<file path="src/rtl/apb_req_arbiter.sv">
// Round-robin arbiter that shares one APB bus among four requesters and runs the
// SETUP/ACCESS handshake itself, with a PREADY timeout guarding every ACCESS phase.
module apb_req_arbiter #(
   parameter int NREQ    = 4,
   parameter int TIMEOUT = 16
) (
   input  logic              PCLK,
   input  logic              PRESET,
   input  logic [NREQ-1:0]   req,
   input  logic [NREQ-1:0]   req_write,
   input  logic [7*NREQ-1:0] req_addr,
   input  logic [8*NREQ-1:0] req_wdata,
   output logic [NREQ-1:0]   done,
   output logic [NREQ-1:0]   err,
   output logic [7:0]        rdata,
   output logic [NREQ-1:0]   grant,
   output logic              PSELECT1,
   output logic              PSELECT2,
   output logic              PENABLE,
   output logic              PWRITE,
   output logic [6:0]        PADDR,
   output logic [7:0]        PWDATA,
   input  logic [7:0]        PRDATA,
   input  logic              PREADY,
   input  logic              PSLVERR
);

   typedef enum logic [1:0] {S_IDLE, S_SETUP, S_ACCESS} state_t;

   state_t          state;
   logic [1:0]      rr_ptr;
   logic [7:0]      tmo_cnt;

   logic [NREQ-1:0] req_eff;
   logic            any_req;
   logic            found;
   logic [1:0]      cand;
   logic [1:0]      win_idx;
   logic [NREQ-1:0] win_oh;
   logic [6:0]      win_addr;
   logic [7:0]      win_wdata;
   logic            win_write;

   // A requester just completed still holds req in its done cycle; mask it out.
   always_comb begin
      req_eff   = req & ~done;
      any_req   = |req_eff;
      found     = 1'b0;
      cand      = 2'd0;
      win_idx   = rr_ptr;
      for (int k = 1; k <= NREQ; k++) begin
         cand = rr_ptr + 2'(k);
         if (!found && req_eff[cand]) begin
            win_idx = cand;
            found   = 1'b1;
         end
      end
      win_oh    = '0;
      win_oh[win_idx] = 1'b1;
      win_addr  = '0;
      win_wdata = '0;
      win_write = 1'b0;
      for (int i = 0; i < NREQ; i++) begin
         if (win_idx == 2'(i)) begin
            win_addr  = req_addr[7*i +: 7];
            win_wdata = req_wdata[8*i +: 8];
            win_write = req_write[i];
         end
      end
   end

   always_ff @(posedge PCLK) begin
      if (PRESET) begin
         state    <= S_IDLE;
         rr_ptr   <= 2'd3;
         tmo_cnt  <= '0;
         done     <= '0;
         err      <= '0;
         grant    <= '0;
         rdata    <= '0;
         PSELECT1 <= 1'b0;
         PSELECT2 <= 1'b0;
         PENABLE  <= 1'b0;
         PWRITE   <= 1'b0;
         PADDR    <= '0;
         PWDATA   <= '0;
      end else begin
         done <= '0;
         err  <= '0;
         case (state)
            S_IDLE: begin
               if (any_req) begin
                  grant    <= win_oh;
                  PADDR    <= win_addr;
                  PWRITE   <= win_write;
                  PWDATA   <= win_wdata;
                  PSELECT1 <= win_addr[6];
                  PSELECT2 <= ~win_addr[6];
                  rr_ptr   <= win_idx;
                  state    <= S_SETUP;
               end
            end
            S_SETUP: begin
               PENABLE <= 1'b1;
               tmo_cnt <= '0;
               state   <= S_ACCESS;
            end
            S_ACCESS: begin
               if (PREADY) begin
                  if (!PWRITE) rdata <= PRDATA;
                  done     <= grant;
                  err      <= PSLVERR ? grant : '0;
                  grant    <= '0;
                  PSELECT1 <= 1'b0;
                  PSELECT2 <= 1'b0;
                  PENABLE  <= 1'b0;
                  state    <= S_IDLE;
               end else if (tmo_cnt == 8'(TIMEOUT-1)) begin
                  // Hung slave: force completion with an error and a clean rdata.
                  rdata    <= '0;
                  done     <= grant;
                  err      <= grant;
                  grant    <= '0;
                  PSELECT1 <= 1'b0;
                  PSELECT2 <= 1'b0;
                  PENABLE  <= 1'b0;
                  state    <= S_IDLE;
               end else begin
                  tmo_cnt <= tmo_cnt + 8'd1;
               end
            end
            default: state <= S_IDLE;
         endcase
      end
   end

endmodule

</file>
<file path="config.mk">
export PLATFORM = ihp-sg13g2
export DESIGN_NAME = apb_req_arbiter
export DESIGN_NICKNAME = d
export VERILOG_FILES = /design/src/rtl/apb_req_arbiter.sv
export SDC_FILE = /design/constraint.sdc
export NUM_CORES = 1
export LEC_CHECK = 0
export ABC_AREA = 1
export CAP_MARGIN = 20
export CELL_PAD_IN_SITES_DETAIL_PLACEMENT = 1
export CELL_PAD_IN_SITES_GLOBAL_PLACEMENT = 1
export CORE_UTILIZATION = 35
export CTS_BUF_LIST = sg13g2_buf_4 sg13g2_buf_8
export CTS_CLUSTER_DIAMETER = 100
export CTS_CLUSTER_SIZE = 7
export DETAILED_ROUTE_END_ITERATION = 7
export DONT_BUFFER_PORTS = 1
export GPL_TIMING_DRIVEN = 0
export PLACE_DENSITY_LB_ADDON = 0.1
export SLEW_MARGIN = 15
export SYNTH_ARGS = -nofsm -noshare
export SYNTH_HDL_FRONTEND = slang
export SYNTH_SLANG_ARGS = --single-unit
</file>
<file path="constraint.sdc">
create_clock -name PCLK -period 2 [get_ports PCLK]
set_input_delay 0.4 -clock PCLK [delete_from_list [all_inputs] [get_ports PCLK]]
set_output_delay 0.4 -clock PCLK [all_outputs]
set_load 0.1 [all_outputs]
</file>
==> out/results.txt, run 1 <==
largest net degree at the start of global routing - 9
Routed Metal3 length - 6060 µm
top-area cell type share of the netlist area - 47.2%
wire per inst - 28.7 µm
commonest non-fill, non-tap cell in the layout - nand2_1
Die X - 158 µm
fraction of layout cells with a size suffix above 1 - 11.8%
vias in the first global route - 2797
total die area - 0.0250 mm²
DR vias - 2545
largest fanout on the critical path - 6
Mapped Cells - 372
worst-margin pin slew - 486 ps
Pint - 2.37 mW
power density over the cells - 695 mW/mm²
Max Slew Vio Count - 0
DR iter-0 viols - 91
final worst-path cycle share - 89.1%
CP Capture Type - register
Multi-input gate area - 0.00237 mm²
routed vias/inst - 5.54
total gr overflow - 0
ranking of synthesized cells by area - dfrbpq_1, nand2_1, a21oi_1
most frequent cells in the layout - nand2_1, a21oi_1, tiehi, dfrbpq_1, inv_1
Hold Vio Cnt, Final - 0
Metal2 wire length - 7010 µm
Leak Pwr - 525 nW
sw frac - 43.3%
max-fanout violation count - 0
Root Buffer - buf_4
Yosys cell types - 26
Crit path required time - 2110 ps
PnR worst setup slack - 218 ps
Area growth syn-to-layout - 13.4%
sequential cell area fraction in the yosys report - 47.2%
Final Setup Violations - 0
combinational power share - 33.5%
die height - 158 µm
ANT nets after route - 0
crit path DAT - 1890 ps
hpwl dp - 10900 µm
post-synthesis compound-gate area fraction - 16.1%
Initial Utilization - 35.7%
Syn. warnings - 1
gr usage total - 7.39%
DRT Wirelength - 13200 µm
utilization after layout - 40.5%
Antenna Cells - 0
largest family of logic cells by synthesized area - simple AND/OR/NAND/NOR gates
outcome - finished, final reports clean
Metal4 Wirelength - 115 µm
final instance area - 0.00600 mm²
TAP cells - 0
first-pass GRT wire length - 20000 µm
PortBufs - 0
CTS tree - built
Hold Crit Class - input port to register
clk sinks - 51
CTS buffer count - 9
Critical Setup Path Class - register to register
Slew HR - 80.6%
Clock Latency Late Sink - 240 ps
area leader, netlist - dfrbpq_1
Peak VDD IR - 7.44 mV
FF+latch area - 0.00251 mm²
Main synth FF type - dfrbpq_1
Clock power frac - 9.9%
post-synthesis xor/xnor area fraction - 0.274%
row count - 32
syn avg cell area - 14.2 µm²
Fmax - 561 MHz
post-synthesis simple-gate area fraction - 28.3%
Place WS - -181 ps
fin crit period - 1780 ps
RSZ-0062 raised after global routing - no
final hold slack - 273 ps
Final Net Count - 536
synthesized area - 0.00529 mm²
router iterations before antenna repair - 4
# IOs - 119
DRC viols - 0
dpl cell area - 0.00577 mm²
initial antenna violation count - 0
Max Cap Viol - 0
Clock Pin Slew Worst Setup and Hold Paths - 50 ps
post-synthesis mux area share - 0%
FILL cells - 1128
#FFs+latches synth - 51
sw power - 1.81 mW
GPL Wtd Cong - 0.611
clk buf depth - 2
H-tree depth - 3
core area - 0.0148 mm²
Setup Skew - 7.48 ps
sequential power share - 56.6%
Startpoint Class - register
[critical path, cell delays in order, from the launching register on]
cell	delay, ps
dfrbpq_2	310
nor2_1	180
nor2_1	80
inv_1	40
nand2_1	60
nor2_2	110
nor2_1	60
nand2_2	50
inv_2	40
nand2_1	50
nand2_2	110
nor2_2	100
buf_1	180
nand2_1	100
nand2_1	60
a21oi_1	40
a21oi_1	80
[final cells by class]
class                           instances  share of cell area [%]
Clock buffer                            9                    2.18
Tie cell                               51                    6.17
Timing Repair Buffer                   23                    2.96
Inverter                               39                    3.72
Sequential cell                        51                    41.7
Clock inverter                          5                   0.453
Multi-Input combinational cell        267                    39.4
Buffer                                 14                    3.33
[through the flow]
| step | power [mW] | TNS, ps | instances |
|---|---|---|---|
| 4_1_cts | 4.20 | 0 | 456 |
| 3_3_place_gp | 3.68 | 0 | 422 |
| 3_5_place_dp | 3.75 | -2070 | 438 |
| 6_report | 4.17 | 0 | 459 |
| 2_1_floorplan | 3.33 | 0 | 422 |
| 5_1_grt | 4.46 | 0 | 459 |
[path summary, 6_finish.rpt]
path / start / endpoint / slack [ps] / cells after the start
worst max-delay path: done[1] / PWDATA[2] / 220 / 16
worst min register to register: tmo_cnt[2] / tmo_cnt[2] / 290 / 2
worst min-delay path: PRDATA[6] / rdata[6] / 270 / 2
worst max register to register: done[1] / PWDATA[2] / 220 / 16
[cell usage after synthesis (2+ instances only)]
cell / count
nand2_1: 81
nor4_1: 2
nor2_2: 5
nor3_1: 6
nand3_1: 23
nor2_1: 24
a21oi_2: 8
inv_1: 35
buf_1: 8
nor2b_1: 12
a21oi_1: 54
buf_8: 6
dfrbpq_1: 51
inv_2: 3
nand2_2: 13
and3_1: 8
o21ai_1: 24
[kinds of logic after synthesis]
group	after synthesis
AOI/OAI and AO/OA	88
xor gates and xnor gates	1
buffers and inverters	53
DFF	51
other	1
and+or+nand+nor	178
[state kept, by name (all words and copies together), names as in the netlist]
signal    flops
PWDATA        8
rdata         8
tmo_cnt       8
PADDR         7
done          4
err           4
grant         4
rr_ptr        2
state         2
PENABLE       1
PSELECT1      1
PSELECT2      1
PWRITE        1
[layer usage]
layer / share of wire [%] / global-route usage [%]
Metal2: 53 / 18.3
Metal3: 46 / 11.9
Metal4: 0.87 / 0
Metal5: 0 / 0
[timing repair]
| item | 4_1_cts | 5_1_grt |
|---|---|---|
| hold buffers | 0 | 0 |
| gates resized for setup | 5 | 4 |
| pin swaps | 5 | 1 |
| setup endpoints to repair | 15 | 16 |
| setup buffers | 4 | 3 |
[power by group through the flow]
stage	Sequential (mW)	Combinational [mW]	Clock (mW)
3_5_place_dp	2.40	1.36	0
6_report	2.36	1.40	0.414
2_1_floorplan	2.33	0.997	0
3_3_place_gp	2.39	1.29	0
4_1_cts	2.37	1.39	0.431
5_1_grt	2.39	1.59	0.475
Note: power is estimated with default switching activity, not from simulation.
==> inputs of run 2 (changes only) <==
Settings changed: CORE_ASPECT_RATIO set to 2.
==> run 2 against run 1 <==
Register-to-register slack got worse by 30 ps. Routed wire length is 4.5% higher. Non-clock buffer count is 2 lower. Critical endpoint is now PADDR[6]. Clock power rose by 45%. Critical path depth fell by 4.
==> out/results.txt, run 2 (same netlist as run 1, synthesis figures left out) <==
final worst-path cycle share - 90.7% (was 89.1%)
Max Slew Vio Count - 0 (unchanged)
Antenna Cells - 0 (unchanged)
# IOs - 119 (unchanged)
GPL Wtd Cong - 0.587 (was 0.611)
final instance area - 0.00608 mm² (was 0.00600 mm²)
H-tree depth - 3 (unchanged)
Largest regs - PWDATA: 8 flops, rdata: 8 flops, tmo_cnt: 8 flops (unchanged)
initial antenna violation count - 0 (unchanged)
DR iter-0 viols - 125 (was 91)
DR vias - 2574 (was 2545)
vias in the first global route - 2769 (was 2797)
worst-margin pin slew - 501 ps (was 486 ps)
Leak Pwr - 517 nW (was 525 nW)
RSZ-0062 raised after global routing - no (unchanged)
flop2flop setup slack - 190 ps (was 220 ps)
Setup TNS Final - 0 ps (unchanged)
first-pass GRT wire length - 20500 µm (was 20000 µm)
DRT Wirelength - 13800 µm (was 13200 µm)
Max Cap Viol - 0 (unchanged)
power density over the cells - 720 mW/mm² (was 695 mW/mm²)
ANT nets after route - 0 (unchanged)
CTS tree - built (unchanged)
routed vias/inst - 5.63 (was 5.54)
Final Setup Violations - 0 (unchanged)
Peak VDD IR - 14.8 mV (was 7.44 mV)
clk sinks - 51 (unchanged)
Area growth syn-to-layout - 14.9% (was 13.4%)
fraction of layout cells with a size suffix above 1 - 12.9% (was 11.8%)
CTS buffer count - 9 (unchanged)
CP Capture Type - register (unchanged)
crit path launch - done[0] (was done[1])
commonest non-fill, non-tap cell in the layout - nand2_1 (unchanged)
DRC viols - 0 (unchanged)
Finished Layout Cells - 457 (was 459)
utilization after layout - 41.4% (was 40.5%)
Startpoint Class - register (unchanged)
fin crit period - 1810 ps (was 1780 ps)
largest net degree at the start of global routing - 9 (unchanged)
Hold Vio Cnt, Final - 0 (unchanged)
wire per inst - 30.1 µm (was 28.7 µm)
total gr overflow - 0 (unchanged)
clk buf depth - 2 (unchanged)
Worst R2R End - PADDR[6] (was PWDATA[2])
max-fanout violation count - 0 (unchanged)
crit path DAT - 1870 ps (was 1890 ps)
Critical Setup Path Class - register to register (unchanged)
die height - 209 µm (was 158 µm)
largest fanout on the critical path - 8 (was 6)
Worst Reg-to-Reg Cells - 12 (was 16)
TAP cells - 0 (unchanged)
Crit path required time - 2060 ps (was 2110 ps)
hpwl dp - 11700 µm (was 10900 µm)
Root Buffer - buf_8 (was buf_4)
gr usage total - 7.49% (was 7.39%)
RR Startpoint - done[0] (was done[1])
core area - 0.0147 mm² (was 0.0148 mm²)
total die area - 0.0255 mm² (was 0.0250 mm²)
outcome - finished, final reports clean (unchanged)
dpl cell area - 0.00577 mm² (unchanged)
router iterations before antenna repair - 4 (unchanged)
row count - 45 (was 32)
PnR worst setup slack - 187 ps (was 218 ps)
Final Net Count - 534 (was 536)
Fmax - 551 MHz (was 561 MHz)
Clock Pin Slew Worst Setup and Hold Paths - 30 ps (was 50 ps)
worst setup path end - PADDR[6] (was PWDATA[2])
Setup Skew - 4.12 ps (was 7.48 ps)
Place WS - -274 ps (was -181 ps)
Slew HR - 80.0% (was 80.6%)
Hold Crit Class - register to register (was input port to register)
Initial Utilization - 36.0% (was 35.7%)
Die X - 122 µm (was 158 µm)
most frequent cells in the layout - nand2_1, a21oi_1, tiehi, dfrbpq_1, inv_1 (unchanged)
total power - 4.38 mW (was 4.17 mW)
FILL cells - 1104 (was 1128)
PortBufs - 0 (unchanged)
final hold slack - 286 ps (was 273 ps)
Inst Count DP - 438 (unchanged)
Clock Latency Late Sink - 180 ps (was 240 ps)
-- run 2: cell types whose count changed in the layout (fill, tap and decap cells not counted), sizes merged --
cell  change
buf       -2
-- run 2: report_power, final --
part	switching [mW]	internal, mW
combinational	0.867	0.543
sequential	0.716	1.65
clock	0.263	0.339
-- run 2: cell type report --
cell class              count  area (µm²)  area share [%]
inverters                  39         223            3.67
tie cells                  51         370            6.08
repair buffers             21         163            2.68
multi-input cells         267        2380            39.2
clock inverters             5        27.2           0.447
clock buffers               9         212            3.49
flip-flops and latches     51        2510            41.2
plain buffers              14         200            3.28
-- run 2: what timing repair did --
item / 4_1_cts / 5_1_grt
endpoints found under the setup margin: 20 / 19
pin swaps: 2 / 2
resized for setup: 7 / 6
setup buffers: 2 / 3
gates cloned: 0 / 0
hold buffers: 0 / 0
-- run 2: how the worst min path moves through the flow --
stage | cells after the start | endpoint | startpoint | slack (ps)
after floorplan | 2 | tmo_cnt[2] | tmo_cnt[2] | 260
final | 2 | tmo_cnt[3] | tmo_cnt[3] | 290
after global routing | 2 | tmo_cnt[3] | tmo_cnt[3] | 310
after global placement | 2 | tmo_cnt[2] | tmo_cnt[2] | 280
after CTS | 2 | tmo_cnt[3] | tmo_cnt[3] | 290
after detailed placement | 2 | tmo_cnt[3] | tmo_cnt[3] | 280
-- run 2: worst max-delay path: stages, from the launching register on --
cell	delay, ps
dfrbpq_2	340
inv_1	90
nand2_1	60
inv_1	60
nor4_2	210
nor3_2	120
buf_1	190
inv_1	80
buf_1	150
buf_2	190
nand2_1	70
nor2b_1	90
nor2b_1	50
-- run 2: metal layers --
metal   track usage, %  vias up  routed length (µm)
Metal5               0        -                   0
Metal3            11.0       22                5680
Metal2            19.7     1182                8040
Metal1               -     1370                   -
Metal4               0        0                  62
